## src/rtl/matrix_pkg.sv

```systemverilog
// Shared constants for the matrix ALU feeder: opcodes, sizes, loader states, error codes.
// Element (row,col) lives at bit offset (row*MAX_DIM+col)*ELEM_W of a packed operand bus.
package matrix_pkg;

  localparam int MAX_DIM = 5;
  localparam int ELEM_W  = 8;
  localparam int MAT_W   = MAX_DIM * MAX_DIM * ELEM_W;

  localparam logic [3:0] OP_SOMA    = 4'b0011;
  localparam logic [3:0] OP_SUB     = 4'b0100;
  localparam logic [3:0] OP_MULT    = 4'b0101;
  localparam logic [3:0] OP_TRANSP  = 4'b0110;
  localparam logic [3:0] OP_OPOSTA  = 4'b0111;
  localparam logic [3:0] OP_ESCALAR = 4'b1000;
  localparam logic [3:0] OP_DET2    = 4'b1001;
  localparam logic [3:0] OP_DET3    = 4'b1010;
  localparam logic [3:0] OP_DET4    = 4'b1011;
  localparam logic [3:0] OP_DET5    = 4'b1100;

  typedef logic [2:0] state_t;
  localparam state_t ST_IDLE   = 3'd0;
  localparam state_t ST_SCALAR = 3'd1;
  localparam state_t ST_LOAD_A = 3'd2;
  localparam state_t ST_LOAD_B = 3'd3;
  localparam state_t ST_ISSUE  = 3'd4;
  localparam state_t ST_WAIT   = 3'd5;

  localparam logic [1:0] ERR_NONE    = 2'b00;
  localparam logic [1:0] ERR_OPCODE  = 2'b01;
  localparam logic [1:0] ERR_SIZE    = 2'b10;
  localparam logic [1:0] ERR_TIMEOUT = 2'b11;

  function automatic int unsigned elem_off(input logic [2:0] row, input logic [2:0] col);
    return ((32'(row) * 32'(MAX_DIM)) + 32'(col)) * 32'(ELEM_W);
  endfunction

endpackage

```

## src/rtl/matrix_elem_counter.sv

```systemverilog
// Row-major row/col walker over an n x n region; clear has priority over advance.
// last flags the final element (n-1,n-1) combinationally from the current position.
module matrix_elem_counter
  import matrix_pkg::*;
(
  input  logic       clk,
  input  logic       reset,
  input  logic       clear,
  input  logic       advance,
  input  logic [2:0] n,
  output logic [2:0] row,
  output logic [2:0] col,
  output logic       last
);

  logic [2:0] n_m1;
  assign n_m1 = n - 3'd1;
  assign last = (row == n_m1) && (col == n_m1);

  always_ff @(posedge clk) begin
    if (reset || clear) begin
      row <= 3'd0;
      col <= 3'd0;
    end else if (advance) begin
      if (col == n_m1) begin
        col <= 3'd0;
        row <= row + 3'd1;
      end else begin
        col <= col + 3'd1;
      end
    end
  end

endmodule

```

## src/rtl/matrix_loader.sv

```systemverilog
// Byte-stream front end for the matrix ALU: decodes a header, loads scalar/A/B, pulses start, waits for done.
// Optional WAIT watchdog is compiled in with LOADER_TIMEOUT_EN.
module matrix_loader #(
  parameter int MAX_DIM        = 5,
  parameter int ELEM_W         = 8,
  parameter int TIMEOUT_CYCLES = 1024
) (
  input  logic                              clk,
  input  logic                              reset,
  input  logic [7:0]                        in_data,
  input  logic                              in_valid,
  output logic                              in_ready,
  output logic [MAX_DIM*MAX_DIM*ELEM_W-1:0] matriz_a,
  output logic [MAX_DIM*MAX_DIM*ELEM_W-1:0] matriz_b,
  output logic [3:0]                        opcode,
  output logic [7:0]                        data_escalar,
  output logic                              alu_start,
  input  logic                              alu_done,
  output logic                              busy,
  output logic                              error,
  output logic [1:0]                        err_code
);

  import matrix_pkg::*;

  state_t     state;
  logic [3:0] op_lat;
  logic [2:0] n_lat;
  logic       wait_first;

  logic       xfer;
  logic [3:0] hdr_op;
  logic [2:0] hdr_n;
  logic       op_ok;
  logic       size_ok;
  logic       needs_b;
  logic [2:0] row;
  logic [2:0] col;
  logic       last;
  logic       cnt_clear;
  logic       cnt_adv;
  logic       unused_hdr_bit;

  assign in_ready = (state == ST_IDLE) || (state == ST_SCALAR) ||
                    (state == ST_LOAD_A) || (state == ST_LOAD_B);
  assign xfer     = in_valid && in_ready;

  assign hdr_op         = in_data[3:0];
  assign unused_hdr_bit = in_data[7];
  assign op_ok          = (hdr_op >= OP_SOMA) && (hdr_op <= OP_DET5);

  // Determinant opcodes imply their own order regardless of the header n field.
  always_comb begin
    hdr_n = in_data[6:4];
    case (hdr_op)
      OP_DET2: hdr_n = 3'd2;
      OP_DET3: hdr_n = 3'd3;
      OP_DET4: hdr_n = 3'd4;
      OP_DET5: hdr_n = 3'd5;
      default: hdr_n = in_data[6:4];
    endcase
  end

  assign size_ok = (hdr_n >= 3'd2) && (hdr_n <= 3'(MAX_DIM));
  assign needs_b = (op_lat == OP_SOMA) || (op_lat == OP_SUB) || (op_lat == OP_MULT);

  assign cnt_clear = ((state != ST_LOAD_A) && (state != ST_LOAD_B)) ||
                     ((state == ST_LOAD_A) && xfer && last);
  assign cnt_adv   = xfer && ((state == ST_LOAD_A) || (state == ST_LOAD_B));

  matrix_elem_counter u_cnt (
    .clk     (clk),
    .reset   (reset),
    .clear   (cnt_clear),
    .advance (cnt_adv),
    .n       (n_lat),
    .row     (row),
    .col     (col),
    .last    (last)
  );

`ifdef LOADER_TIMEOUT_EN
  localparam int TO_W = $clog2(TIMEOUT_CYCLES + 1);
  logic [TO_W-1:0] wait_cnt;
`else
  localparam int unused_timeout = TIMEOUT_CYCLES;
`endif

  always_ff @(posedge clk) begin
    if (reset) begin
      state        <= ST_IDLE;
      op_lat       <= 4'd0;
      n_lat        <= 3'd0;
      wait_first   <= 1'b0;
      matriz_a     <= '0;
      matriz_b     <= '0;
      opcode       <= 4'd0;
      data_escalar <= 8'd0;
      alu_start    <= 1'b0;
      busy         <= 1'b0;
      error        <= 1'b0;
      err_code     <= ERR_NONE;
`ifdef LOADER_TIMEOUT_EN
      wait_cnt     <= '0;
`endif
    end else begin
      alu_start <= 1'b0;
      case (state)
        ST_IDLE: begin
          if (xfer) begin
            if (!op_ok) begin
              error    <= 1'b1;
              err_code <= ERR_OPCODE;
            end else if (!size_ok) begin
              error    <= 1'b1;
              err_code <= ERR_SIZE;
            end else begin
              matriz_a <= '0;
              matriz_b <= '0;
              opcode   <= 4'd0;
              error    <= 1'b0;
              err_code <= ERR_NONE;
              op_lat   <= hdr_op;
              n_lat    <= hdr_n;
              busy     <= 1'b1;
              state    <= (hdr_op == OP_ESCALAR) ? ST_SCALAR : ST_LOAD_A;
            end
          end
        end
        ST_SCALAR: begin
          if (xfer) begin
            data_escalar <= in_data;
            state        <= ST_LOAD_A;
          end
        end
        ST_LOAD_A: begin
          if (xfer) begin
            matriz_a[elem_off(row, col) +: 8] <= in_data;
            if (last) begin
              if (needs_b) begin
                state <= ST_LOAD_B;
              end else begin
                state     <= ST_ISSUE;
                opcode    <= op_lat;
                alu_start <= 1'b1;
              end
            end
          end
        end
        ST_LOAD_B: begin
          if (xfer) begin
            matriz_b[elem_off(row, col) +: 8] <= in_data;
            if (last) begin
              state     <= ST_ISSUE;
              opcode    <= op_lat;
              alu_start <= 1'b1;
            end
          end
        end
        ST_ISSUE: begin
          state      <= ST_WAIT;
          wait_first <= 1'b1;
`ifdef LOADER_TIMEOUT_EN
          wait_cnt   <= '0;
`endif
        end
        ST_WAIT: begin
          wait_first <= 1'b0;
          // The first WAIT cycle may still see the previous command's registered done.
          if (!wait_first && alu_done) begin
            busy  <= 1'b0;
            state <= ST_IDLE;
          end
`ifdef LOADER_TIMEOUT_EN
          else if (wait_cnt == TO_W'(TIMEOUT_CYCLES - 1)) begin
            error    <= 1'b1;
            err_code <= ERR_TIMEOUT;
            busy     <= 1'b0;
            opcode   <= 4'd0;
            state    <= ST_IDLE;
          end else begin
            wait_cnt <= wait_cnt + 1'b1;
          end
`endif
        end
        default: state <= ST_IDLE;
      endcase
    end
  end

endmodule
```

## config.mk

```make
export PLATFORM = asap7
export DESIGN_NAME = matrix_loader
export DESIGN_NICKNAME = d
export VERILOG_FILES = /design/src/rtl/matrix_pkg.sv /design/src/rtl/matrix_elem_counter.sv /design/src/rtl/matrix_loader.sv
export SDC_FILE = /design/constraint.sdc
export NUM_CORES = 1
export LEC_CHECK = 0
export ABC_AREA = 1
export BUFFER_PORTS_ARGS = -buffer_cell BUFx2_ASAP7_75t_R
export CORE_MARGIN = 2.5
export CORE_UTILIZATION = 40
export CORNER = WC
export DETAILED_ROUTE_END_ITERATION = 12
export GPL_TIMING_DRIVEN = 0
export MAX_ROUTING_LAYER = M5
export SLEW_MARGIN = 15
export SYNTH_ARGS = -nofsm -noshare
export SYNTH_HDL_FRONTEND = slang
export SYNTH_HIERARCHICAL = 1
export SYNTH_MINIMUM_KEEP_SIZE = 0
export SYNTH_SLANG_ARGS = --single-unit
```

## constraint.sdc

```tcl
# times in ps, capacitances in fF
create_clock -name clk -period 840 [get_ports clk]
set_input_delay 168 -clock clk [delete_from_list [all_inputs] [get_ports clk]]
set_output_delay 168 -clock clk [all_outputs]
set_load 2 [all_outputs]
```

* Yosys cells after proc, flatten, opt, wreduce, memory -nomap -nowiden
Index checks and enable logic that the tools add are counted.
Word-level totals: register bits after elaboration 434, input port bits 12, output and inout bits 418, logic and storage cells 134
Operators by class: add/sub/neg operators 5, multipliers 1, magnitude comparators 4, equal/unequal tests 27, shift-type cells 2, multiplexer cells 48, reductions and logical operators 33
Operator list (number):
- $mux W200 | 5
- $pmux W200 S2 | 2
- $bwmux W200 | 2
- $shift A8 B34 Y200 const A | 1
- $shiftx A8 B34 Y200 | 1
- $neg A10 Y34 | 1
- $mux W3 | 11
- $mux W4 | 8
- $eq A4 B4 Y1 const B | 5
- $ne A2 B2 Y1 const B | 10
- $pmux W3 S6 | 1
- $reduce_and A9 Y1 | 2
- $reduce_and A5 Y1 | 3
- $pmux W3 S4 | 1
- $pmux W4 S3 | 1
- $mux W1 | 11
- $logic_and A1 B1 Y1 | 9
- $eq A4 B3 Y1 const B | 2
- $logic_or A1 B1 Y1 | 8
- $reduce_bool A2 Y1 | 4
- $add A6 B3 Y7 | 1
- $add A3 B1 Y3 const B | 2
- $eq A3 B2 Y1 const B | 2
- $eq A3 B3 Y1 | 2
- other kinds (17) | 25

* Longest topological paths before layout
Gate-level depths: netlist of run 1.
word-level depth 9, depth in mapped cells 19, mapped depth without buffers 16

* By module
The synthesis of run 1 kept the hierarchy.
Modules (own cells, without submodules):
- matrix_loader | times used 1, cells an instance 2959, area an instance 352.574 µm², seq. area each 124.805 µm²
- matrix_elem_counter | times used 1, cells an instance 76, area an instance 9.535 µm², seq. area each 1.750 µm²

* Worst setup path before layout of run 1
Ideal clock, no wire load.
path type register to register, start point register u_cnt.row[0], end point register matriz_a[40], library setup time 29.4 ps, data arrival time 764.8 ps, required time 810.6 ps, setup slack 45.7 ps, stages on the path, launching flop included 17, path buffers 0, period minus slack after synthesis 794.3 ps, cells stage by stage DFFHQNx1 > INVx1 > NAND2x1 > FAx1 > INVx1 > AOI21x1 > NAND2x1 > AOI21x1 > AND3x2 > INVx2 > NAND2x2 > INVx3 > NAND2x2 > AOI21x1 > INVx5 > NOR2x2 > NOR2x2
Between the ends: cells in the longest elaborated chain, start to end 7, elaborated cells between the ends (all ways) 8, classes of those cells add/sub: 2; mul: 1; shift: 2; mux: 3
Ends and longest elaborated chain:
- start, declared | line matrix_elem_counter.sv:11 | output logic [2:0] row,
- start signal, assigned | line matrix_elem_counter.sv:27 | row <= row + 3'd1;
- $mul A3 B3 Y6 * | line matrix_pkg.sv:34 | return ((32'(row) * 32'(MAX_DIM)) + 32'(col)) * 32'(ELEM_W);
- $add A6 B3 Y7 * | line matrix_pkg.sv:34
- $neg A10 Y34 * | line matrix_loader.sv:138 | matriz_a[elem_off(row, col) +: 8] <= in_data;
- $shiftx A8 B34 Y200 / $shift A8 B34 Y200 (equally long branches) | line matrix_loader.sv:138
- $bwmux W200 * | line matrix_loader.sv:138
- $mux W200 * | line matrix_loader.sv:137 | if (xfer) begin
- $pmux W200 S2 * | line matrix_loader.sv:108 | case (state)
- end signal, assigned by index | line matrix_loader.sv:138
- end, declared | line matrix_loader.sv:13 | output logic [MAX_DIM*MAX_DIM*ELEM_W-1:0] matriz_a,
Every way passes the cells marked *; elsewhere a longest branch is shown, timed or not. The select of a mux whose other input is x is not followed. A chain may end at the register's enable or synchronous reset.

* Final worst setup path of run 1
start point register state[1], end point register matriz_b[52]
Between the ends: cells in the longest elaborated chain, start to end 7, elaborated cells between the ends (all ways) 15, classes of those cells eq/ne: 7; mux: 1; reduce/logical: 7
Ends and longest elaborated chain:
- start, declared | line matrix_loader.sv:26 | state_t state;
- start signal, assigned | line matrix_loader.sv:126 | state <= (hdr_op == OP_ESCALAR) ? ST_SCALAR : ST_LOAD_A;
- $eq A3 B1 Y1 / $logic_not A3 Y1 (equally long branches) | line matrix_loader.sv:44, matrix_loader.sv:108
- $logic_or A1 B1 Y1 (2 in a row) | line matrix_loader.sv:44 | assign in_ready = (state == ST_IDLE) || (state == ST_SCALAR) ||
- $logic_or A1 B1 Y1 | line matrix_loader.sv:45 | (state == ST_LOAD_A) || (state == ST_LOAD_B);
- $logic_and A1 B1 Y1 | line matrix_loader.sv:46 | assign xfer = in_valid && in_ready;
- $ne A2 B2 Y1 (no source line)
- $reduce_and A5 Y1 (no source line)
- end signal, assigned by index | line matrix_loader.sv:152 | matriz_b[elem_off(row, col) +: 8] <= in_data;
- end, declared | line matrix_loader.sv:14 | output logic [MAX_DIM*MAX_DIM*ELEM_W-1:0] matriz_b,
Several ways; a longest one is shown, not always the timed one.

==> results_dict.tcl, run 1 <==
set metrics [dict create \
    yosys.area_share.simple_pct 27.7 \
    cpLargestDelayFamily "buffers and inverters" \
    io_buffer_count 425 \
    nNetsFinal 3516 \
    clock-root-buffer "BUFx8" \
    skew_ps 17.2 \
    synth_flop_cell "DFFHQNx1" \
    place_congestion 0.667 \
    hold_path.class "primary input to register" \
    synth_common_cells "INVx1, DFFHQNx1, OAI21x1, NOR2x1, AOI21x1" \
    design.core.area_um2 892 \
    critPathCaptureType "register" \
    cts_buffer_depth 3 \
    status "finished clean" \
    final_period_minus_worst_setup_slack_ps 817 \
    worstSetupPathDepth 9 \
    syn_to_final_growth_pct 14.3 \
    ant_nets 0 \
    vias 27800 \
    yosys.area_share.adder_pct 0.0564 \
    synth_top_area_share_pct 34.9 \
    drc 0 \
    ys_seq_area_share_pct 34.9 \
    regArea_um2 127 \
    rr_endpoint "matriz_b[52]" \
    worstSetupPathType "register to register" \
    ir_drop_mv 2.10 \
    num_antenna_cells 0 \
    io_pins 430 \
    grt_max_degree 22 \
    r2r_slack_ps 23 \
    drtIter0Drc 405 \
    slew_violations 0 \
    netlist_area_um2 362 \
    crit_path_start "state[1]" \
    cpPeakStageDelay_ps 145 \
    cap_violations 0 \
    max_freq_ghz 1.22 \
    dieHeight_um 35.1 \
    power_mw 1.77 \
    avgSynthCellArea_um2 0.119 \
    syn-num-nets 3048 \
    worstPathMaxFanout 10 \
    insertion_delay_ps 147 \
    synth_cell_types 35 \
    timing.final.crit_share_pct 97.2 \
    grt_pass1_wl_um 16700 \
    cp_cell_sequence "INVx1, BUFx2, NAND2x1, NOR2x1, INVx1, BUFx2, AOI21x1, OAI21x1, AOI21x1" \
    final_hold_viol_count 0 \
    endpoint "matriz_b[52]" \
    cp.arrival_ps 927 \
    yosys_register_bits 434 \
    cts_hold_buf 0 \
    clk_pin_slew_ps 25 \
    multi_input_area_um2 196 \
    yosysMostFrequentCell "INVx1" \
    r2r_cells 9 \
    via_per_inst 7.31 \
    timing.rr.start "state[1]" \
    power-per-cell-area_nw_per_um2 4270 \
    whs_ps 84.5 \
    placed_cells 3736 \
    drive_gt1_share_pct 26.8 \
    max-slew-margin-rel_pct 23.7 \
    path_buf_inv 4 \
    worst_slew_pin_slew_ps 244 \
    yosysWarnings 33 \
    synth_top_cell_by_area "DFFHQNx1" \
    crit_slowest_cell "INVx1" \
    wl_per_cell_um 3.22 \
    grtUsagem4_pct 4.76 \
    row_count 110 \
    grt_pass1_vias 24100 \
    dr.pass1.iters 4 \
    start_kind "register" \
    grt-busiest-layer "M2" \
    finalCoreUtilization_pct 46.4 \
    synthArstFlopShare_pct 0 \
    cts_max_level 1 \
    routed_wl_um 12200 \
    setup_violations 0 \
    die_w_um 35.1 \
    dieArea_um2 1230 \
    cts_tree "built" \
    grt.total_usage_pct 14.9 \
    cts_made_buffers 27 \
    synthCells 3035 \
    synth_comb_area_leader "simple AND/OR/NAND/NOR gates" \
    hpwl_um 9730 \
    use_m3_pct 23.1 \
    final_cells 3798 \
    synth_compound_area_share_pct 25.6 \
    synthXorXnorAreaFrac_pct 0.805 \
    overflow 0 \
    grtUsagem2_pct 25.0 \
    start_util_pct 40.6 \
    yosys-top-cells-area "DFFHQNx1, OAI21x1, AOI21x1" \
    p_leak_nw 5370 \
    cts.sinks 434 \
    cp.required_ps 950 \
    n_fill_cell 5027 \
]
[layout by cell type, fill, tap and decap left out, types with 6 or more instances in the layout]
cell      netlist  routed
AND2x2         55      54
AND3x1         49      49
AND4x1         10      10
AO21x1         19      19
AOI21x1       328     328
BUFx16f         0      24
BUFx2         188     627
BUFx3          13      14
BUFx4f          0      10
DFFHQNx1      434     434
INVx1         506     502
INVx2           8      10
INVx3           2       6
NAND2x1       200     198
NAND2x2        10      12
NAND3x1        75      75
NOR2x1        365     365
NOR2x2         26      26
OA211x2        16      16
OA21x2         38      38
OAI21x1       395     395
OR2x2          65      65
OR3x1         166     166
OR4x1          25      25
XOR2x2         12      12
[worst reg2reg max path, delay by kind of cell (launching register included)]
| family | cells | stage delay (ps) |
|---|---|---|
| buf+inv | 4 | 375 |
| flops | 1 | 113 |
| simple gates | 2 | 119 |
| compound gates | 3 | 174 |
[cell type report]
type,instances,share of cell area [%]
Inverter,517,5.54
Sequential cell,434,30.6
Buffer,211,4.02
Clock inverter,5,0.180
Multi-Input combinational cell,1873,47.5
Clock buffer,43,2.51
Timing Repair Buffer,439,7.74
Tap cell,276,1.95
[state kept, by name, summed over array words and instances, names as in the netlist]
register	cells
n_lat	3
matriz_b	200
u_cnt/col	3
error	1
opcode	4
data_escalar	8
busy	1
op_lat	4
alu_start	1
state	3
err_code	2
wait_first	1
u_cnt/row	3
matriz_a	200
[logic make-up after synthesis]
| logic type | count (synthesis) |
|---|---|
| AND/OR/NAND/NOR | 1051 |
| flip-flops | 434 |
| XOR/XNOR | 18 |
| adder cells (fa/ha/maj) | 1 |
| buffers and inverters | 728 |
| AO/OA/AOI/OAI | 803 |
[per-layer routing]
metal,wire (um),share of wire (%)
M3,5790,47
M6,0,0
M7,0,0
M4,1300,11
M5,501,4.1
M2,4640,38
[power by group]
group | internal (mW) | switching, mW | total [mW] | leakage, nW
clock network | 0.203 | 0.180 | 0.383 | 228
logic | 0.234 | 0.468 | 0.707 | 4020
registers | 0.641 | 0.0351 | 0.677 | 1120
[stage by stage]
step	setup TNS, ps	worst slack [ps]	instance area [um2]
2_1_floorplan	0	45.7	362
3_3_place_gp	-32718	-145	401
3_5_place_dp	-32899	-147	401
4_1_cts	0	0.372	413
5_1_grt	-0.0931	-0.0931	414
6_report	0	23.2	414
[worst min path at each step]
stage	startpoint	to	slack, ps	cells after the start
floorplan	matriz_a[0]	matriz_a[0]	95	2
global placement	matriz_b[127]	matriz_b[127]	92	3
detailed placement	matriz_a[191]	matriz_a[191]	92	3
CTS	reset	u_cnt/col[2]	77	3
global route	reset	u_cnt/col[2]	78	3
finish	reset	u_cnt/col[2]	85	3
[timing repair]
action                                  4_1_cts  5_1_grt
endpoints found under the hold margin         0        0
pin swaps                                     4        1
endpoints found under the setup margin      245      156
gates resized for setup                       6        7
setup buffers                                 4       10
(Power assumes the default switching activity.)
==> run 2, diff against run 1 <==
- CORE_ASPECT_RATIO: default -> 0.6
==> run 2 against run 1 <==
  * Count of clock-buffer cells in the layout decreased by 7
  * Worst setup slack lost 12 ps
  * Critical path type is now primary input to register
  * Clock power decreased by 9.7%
  * Combinational power is essentially flat
  * Routed wire length up 0.34%
  * First-iteration DRC count down 4.9%
  * Final area decreased by 0.64%
==> results_dict.tcl, run 2 (same netlist as run 1, synthesis figures left out) <==
set metrics [dict create \
    cts.sinks 434 \
    dieHeight_um 28.3 \
    switching_share_pct 39.3 \
    layout_common_cells "BUFx2, INVx1, DFFHQNx1, OAI21x1, NOR2x1" \
    power_frac_seq_pct 39.1 \
    top_regs "matriz_a x200, matriz_b x200, data_escalar x8" \
    cp.arrival_ps 946 \
    routed_wl_um 12300 \
    p_leak_nw 5360 \
    slew_violations 0 \
    final_hold_viol_count 0 \
    io_buffer_count 425 \
    max-slew-margin-rel_pct 31.5 \
    max_freq_ghz 1.21 \
    cap_violations 0 \
    insertion_delay_ps 149 \
    status "finished clean" \
    num_antenna_cells 0 \
    r2r_slack_ps 12 \
    grt.total_usage_pct 14.8 \
    ir_drop_mv 1.39 \
    hold_path.class "primary input to register" \
    design.core.area_um2 890 \
    cp.required_ps 956 \
    hpwl_um 9870 \
    overflow 0 \
    n_fill_cell 4988 \
    worstPathMaxFanout 10 \
    crit_top_cell "OAI21x1" \
    io_pins 430 \
    wl_per_cell_um 3.28 \
    ant_nets 0 \
    grt_pass1_wl_um 16700 \
    drtIter0Drc 385 \
    wl_m4_um 1220 \
    p_sw_uw 680 \
    drc 0 \
    drive_gt1_share_pct 26.9 \
    start_kind "primary input" \
    rr_endpoint "matriz_a[25]" \
    critPathCaptureType "register" \
    r2r_cells 16 \
    place_congestion 0.676 \
    timing.final.crit_share_pct 98.7 \
    vias 28100 \
    layout_commonest_cell "BUFx2" \
    dr.pass1.iters 4 \
    syn_to_final_growth_pct 13.5 \
    placed_cells 3673 \
    worst_slew_pin_slew_ps 219 \
    power.share.clock_pct 20.0 \
    wl_m2_um 5200 \
    p_comb_share_pct 40.9 \
    nNetsFinal 3522 \
    cpPeakStageDelay_ps 113 \
    grt_pass1_vias 23400 \
    cts_hold_buf 0 \
    dr_wl_m3_um 5390 \
    skew_ps 19.6 \
    min_from "reset" \
    via_per_inst 7.52 \
    final_cells 3736 \
    power-per-cell-area_nw_per_um2 4210 \
    cts_max_level 1 \
    p_int_mw 1.05 \
    grt_max_degree 24 \
    dieArea_um2 1240 \
    start_util_pct 40.7 \
    die_w_um 43.8 \
    cts_tree "built" \
    rsz0062_at_grt "true" \
    setup_violations 0 \
    dp_slack_ps -123 \
    fin_ws_ps 10.9 \
    final_period_minus_worst_setup_slack_ps 829 \
    endpoint "matriz_a[66]" \
    cp_cell_sequence "BUFx2, INVx1, OAI21x1, NOR2x1, INVx1, AOI21x1, OAI21x1, NOR2x1, BUFx3, OAI21x1, INVx3, NAND2x1, AND2x2" \
    row_count 85 \
    crit_slowest_cell "INVx1" \
    worstSetupPathType "primary input to register" \
    clk_pin_slew_ps 27 \
    regArea_um2 127 \
    clock-root-buffer "BUFx8" \
    timing.rr.start "u_cnt/col[1]" \
    cts_made_buffers 24 \
    crit_path_start "in_data[5]" \
    cts_buffer_depth 3 \
    multi_input_area_um2 197 \
]
run 2: worst min-delay path by stage:
stage / endpoint / depth (start not counted)
6_report: u_cnt/col[1] / 3
2_1_floorplan: matriz_a[0] / 2
3_3_place_gp: matriz_b[132] / 3
5_1_grt: u_cnt/col[0] / 3
3_5_place_dp: matriz_b[183] / 3
4_1_cts: u_cnt/col[1] / 3
run 2: layer usage:
| layer | track usage [%] | share of wire, % |
|---|---|---|
| M7 | - | 0 |
| M3 | 21.4 | 44 |
| M5 | 2.11 | 3.8 |
| M4 | 4.06 | 9.9 |
| M2 | 28.0 | 42 |
| M6 | - | 0 |
run 2: what timing repair did:
action,CTS,global route
pin swaps,4,2
setup endpoints to repair,253,210
setup buffers,5,18
gates resized for setup,7,9
run 2: layout make-up:
cell class                      count  area share, %
Timing Repair Buffer              448           8.01
Inverter                          517           5.58
Multi-Input combinational cell   1873           47.8
Clock buffer                       36           2.10
Buffer                            211           4.05
Sequential cell                   434           30.8
Tap cell                          213           1.51
Clock inverter                      4          0.160
run 2: stage by stage:
step                total power [mW]  TNS [ps]  hold slack [ps]  utilization, %  area, um2
floorplan                       1.20         0             95.1               -        362
global placement                1.40    -28013             91.9            44.9        399
detailed placement              1.40    -27510             92.1            44.9        399
CTS                             1.73         0             73.7            46.0        409
global route                    1.79      -105             70.1            46.2        411
finish                          1.73         0             75.8            46.2        411
run 2: power groups by stage:
stage	registers (mW)	clock network, mW	logic, mW
global route	0.680	0.363	0.745
floorplan	0.691	0	0.509
global placement	0.696	0	0.704
detailed placement	0.696	0	0.705
CTS	0.678	0.348	0.708
finish	0.677	0.346	0.709
run 2: critical path: cells and delay by family:
kind	cells	cell delay [ps]
AOI/OAI and AO/OA	4	231
buffers and inverters	5	347
and+or+nand+nor	4	173
==> run 3, diff against run 2 <==
- SKIP_LAST_GASP: default -> 1
- clock period: 840 -> 735 ps (I/O delays scaled with it)
==> run 3 against run 2 <==
  * Worst setup slack got worse by 6.0 ps
  * First-iteration DRC count rose by 8.3%
  * Register-to-register slack worse by 7 ps
  * Routed wire length grew 2.0%
  * Final cell count is 2.3% higher
  * Combinational power up 17%
  * Count of clock-buffer cells in the layout rose by 1
  * Global-route usage grew 0.13 points
  * Clock power grew 22%
==> results_dict.tcl, run 3 (same netlist as run 1, synthesis figures left out) <==
set metrics [dict create \
    status "finished clean" \
    cp.required_ps 849 \
    num_antenna_cells 0 \
    final_period_minus_worst_setup_slack_ps 730 \
    final_cells 3822 \
    grt_pass1_wl_um 16900 \
    insertion_delay_ps 146 \
    layout_commonest_cell "BUFx2" \
    drc 0 \
    cts_max_level 1 \
    worstPathMaxFanout 5 \
    drive_gt1_share_pct 29.8 \
    dieArea_um2 1240 \
    ant_nets 0 \
    p_leak_nw 5750 \
    power-per-cell-area_nw_per_um2 4790 \
    rsz0062_at_grt "true" \
    via_per_inst 7.51 \
    dr.pass1.iters 6 \
    dieHeight_um 28.3 \
    final_hold_viol_count 0 \
    hold_path.class "primary input to register" \
    wl_m4_um 1270 \
    slew_violations 0 \
    critPathCaptureType "register" \
    die_w_um 43.8 \
    crit_path_start "u_cnt/row[0]" \
    worstSetupPathType "register to register" \
    crit_slowest_cell "DFFHQNx1" \
    finalCoreUtilization_pct 47.6 \
    syn_to_final_growth_pct 17.0 \
    placed_area_um2 400 \
    ir_drop_mv 1.67 \
    cts_buffer_depth 3 \
    cp_cell_sequence "INVx3, NAND2x2, FAx1, INVx1, BUFx2, OAI21x1, AOI21x1, NAND2x2, XOR2x2, BUFx6f, NOR2x2, BUFx6f, AOI21x1, BUFx3, OAI21x1, NAND2x1, NOR2x1" \
    cap_violations 0 \
    wl_per_cell_um 3.27 \
    clock-root-buffer "BUFx8" \
    worst_slew_pin_slew_ps 211 \
    cts.sinks 434 \
    timing.final.crit_share_pct 99.3 \
    grt_max_degree 23 \
    max-slew-margin-rel_pct 34.0 \
    cts_made_buffers 25 \
    nNetsFinal 3607 \
    min_from "reset" \
    clk_pin_slew_ps 28 \
    timing.rr.start "u_cnt/row[0]" \
    top_regs "matriz_a x200, matriz_b x200, data_escalar x8" \
    start_kind "register" \
    stdcell_area_um2 424 \
    place_congestion 0.661 \
    layout_common_cells "BUFx2, INVx1, DFFHQNx1, OAI21x1, NOR2x1" \
    vias 28700 \
    cts_tree "built" \
    io_buffer_count 425 \
    grt_pass1_vias 24000 \
    dr_wl_m3_um 5520 \
    skew_ps 16.1 \
    overflow 0 \
    grt.total_usage_pct 15.0 \
    row_count 85 \
    max_freq_ghz 1.37 \
    drtIter0Drc 417 \
    placed_cells 3673 \
    routed_wl_um 12500 \
    design.core.area_um2 890 \
    setup_violations 0 \
    cpPeakStageDelay_ps 92 \
    cp.arrival_ps 844 \
    start_util_pct 40.7 \
    io_pins 430 \
    hpwl_um 9920 \
    wl_m2_um 5230 \
]
[run 3: cell types whose count changed in the layout (fill, tap and decap cells not counted), sizes merged]
cell     previous run  this run
CKINVDC             1         0
INV               520       522
BUF               695       778
NAND2             210       211
NOR2              391       392
[run 3: final timing paths]
check,slack [ps],cells past startpoint,to
max,5,17,matriz_a[51]
max reg2reg,5,17,matriz_a[51]
min reg2reg,92,3,matriz_b[146]
min,58,3,u_cnt/col[2]
[run 3: critical path: cells and delay by family (launching register included)]
kind	cells	cell delay [ps]
and+or+nand+nor	5	132
xor gates and xnor gates	1	60
buffers and inverters	6	227
DFF	1	92
adders and majority gates	1	66
AOI/OAI and AO/OA	4	114
[run 3: metal layers]
| layer | up-vias | track usage [%] | share of wire (%) |
|---|---|---|---|
| M7 | - | - | 0 |
| M6 | 0 | - | 0 |
| M5 | 0 | 2.30 | 4.0 |
| M4 | 376 | 3.99 | 10 |
| M3 | 1693 | 21.7 | 44 |
| M2 | 15900 | 28.1 | 42 |
| M1 | 10700 | - | - |
[run 3: where the power goes]
part | internal [mW] | switching [mW]
clock network | 0.219 | 0.203
registers | 0.732 | 0.0404
logic | 0.286 | 0.541
total | 1.24 | 0.785
[run 3: per-stage QoR]
stage | hold slack (ps) | worst slack [ps] | TNS [ps] | total power [mW]
3_5_place_dp | 92.2 | -216 | -54856 | 1.60
3_3_place_gp | 91.8 | -219 | -54943 | 1.60
4_1_cts | 53.4 | -5.63 | -20.6 | 2.03
2_1_floorplan | 95.1 | -28.7 | -291 | 1.38
6_report | 57.7 | 4.96 | 0 | 2.03
5_1_grt | 49.5 | -7.23 | -143 | 2.10
[run 3: repair_timing]
| action | 4_1_cts | 5_1_grt |
|---|---|---|
| hold buffers | 0 | 0 |
| hold endpoints to repair | 0 | 0 |
| cloned | 4 | 4 |
| setup buffers | 60 | 41 |
| setup endpoints to repair | 381 | 284 |
| pin swaps | 32 | 32 |
| resized for setup | 52 | 30 |
[run 3: final cells by class]
cell class                      instances  area (um2)
Inverter                              517        23.2
Clock buffer                           37        9.67
Buffer                                209        17.3
Timing Repair Buffer                  532        41.5
Sequential cell                       434         127
Tap cell                              213        6.21
Fill cell                            4960         466
Clock inverter                          5       0.510
Multi-Input combinational cell       1875         199
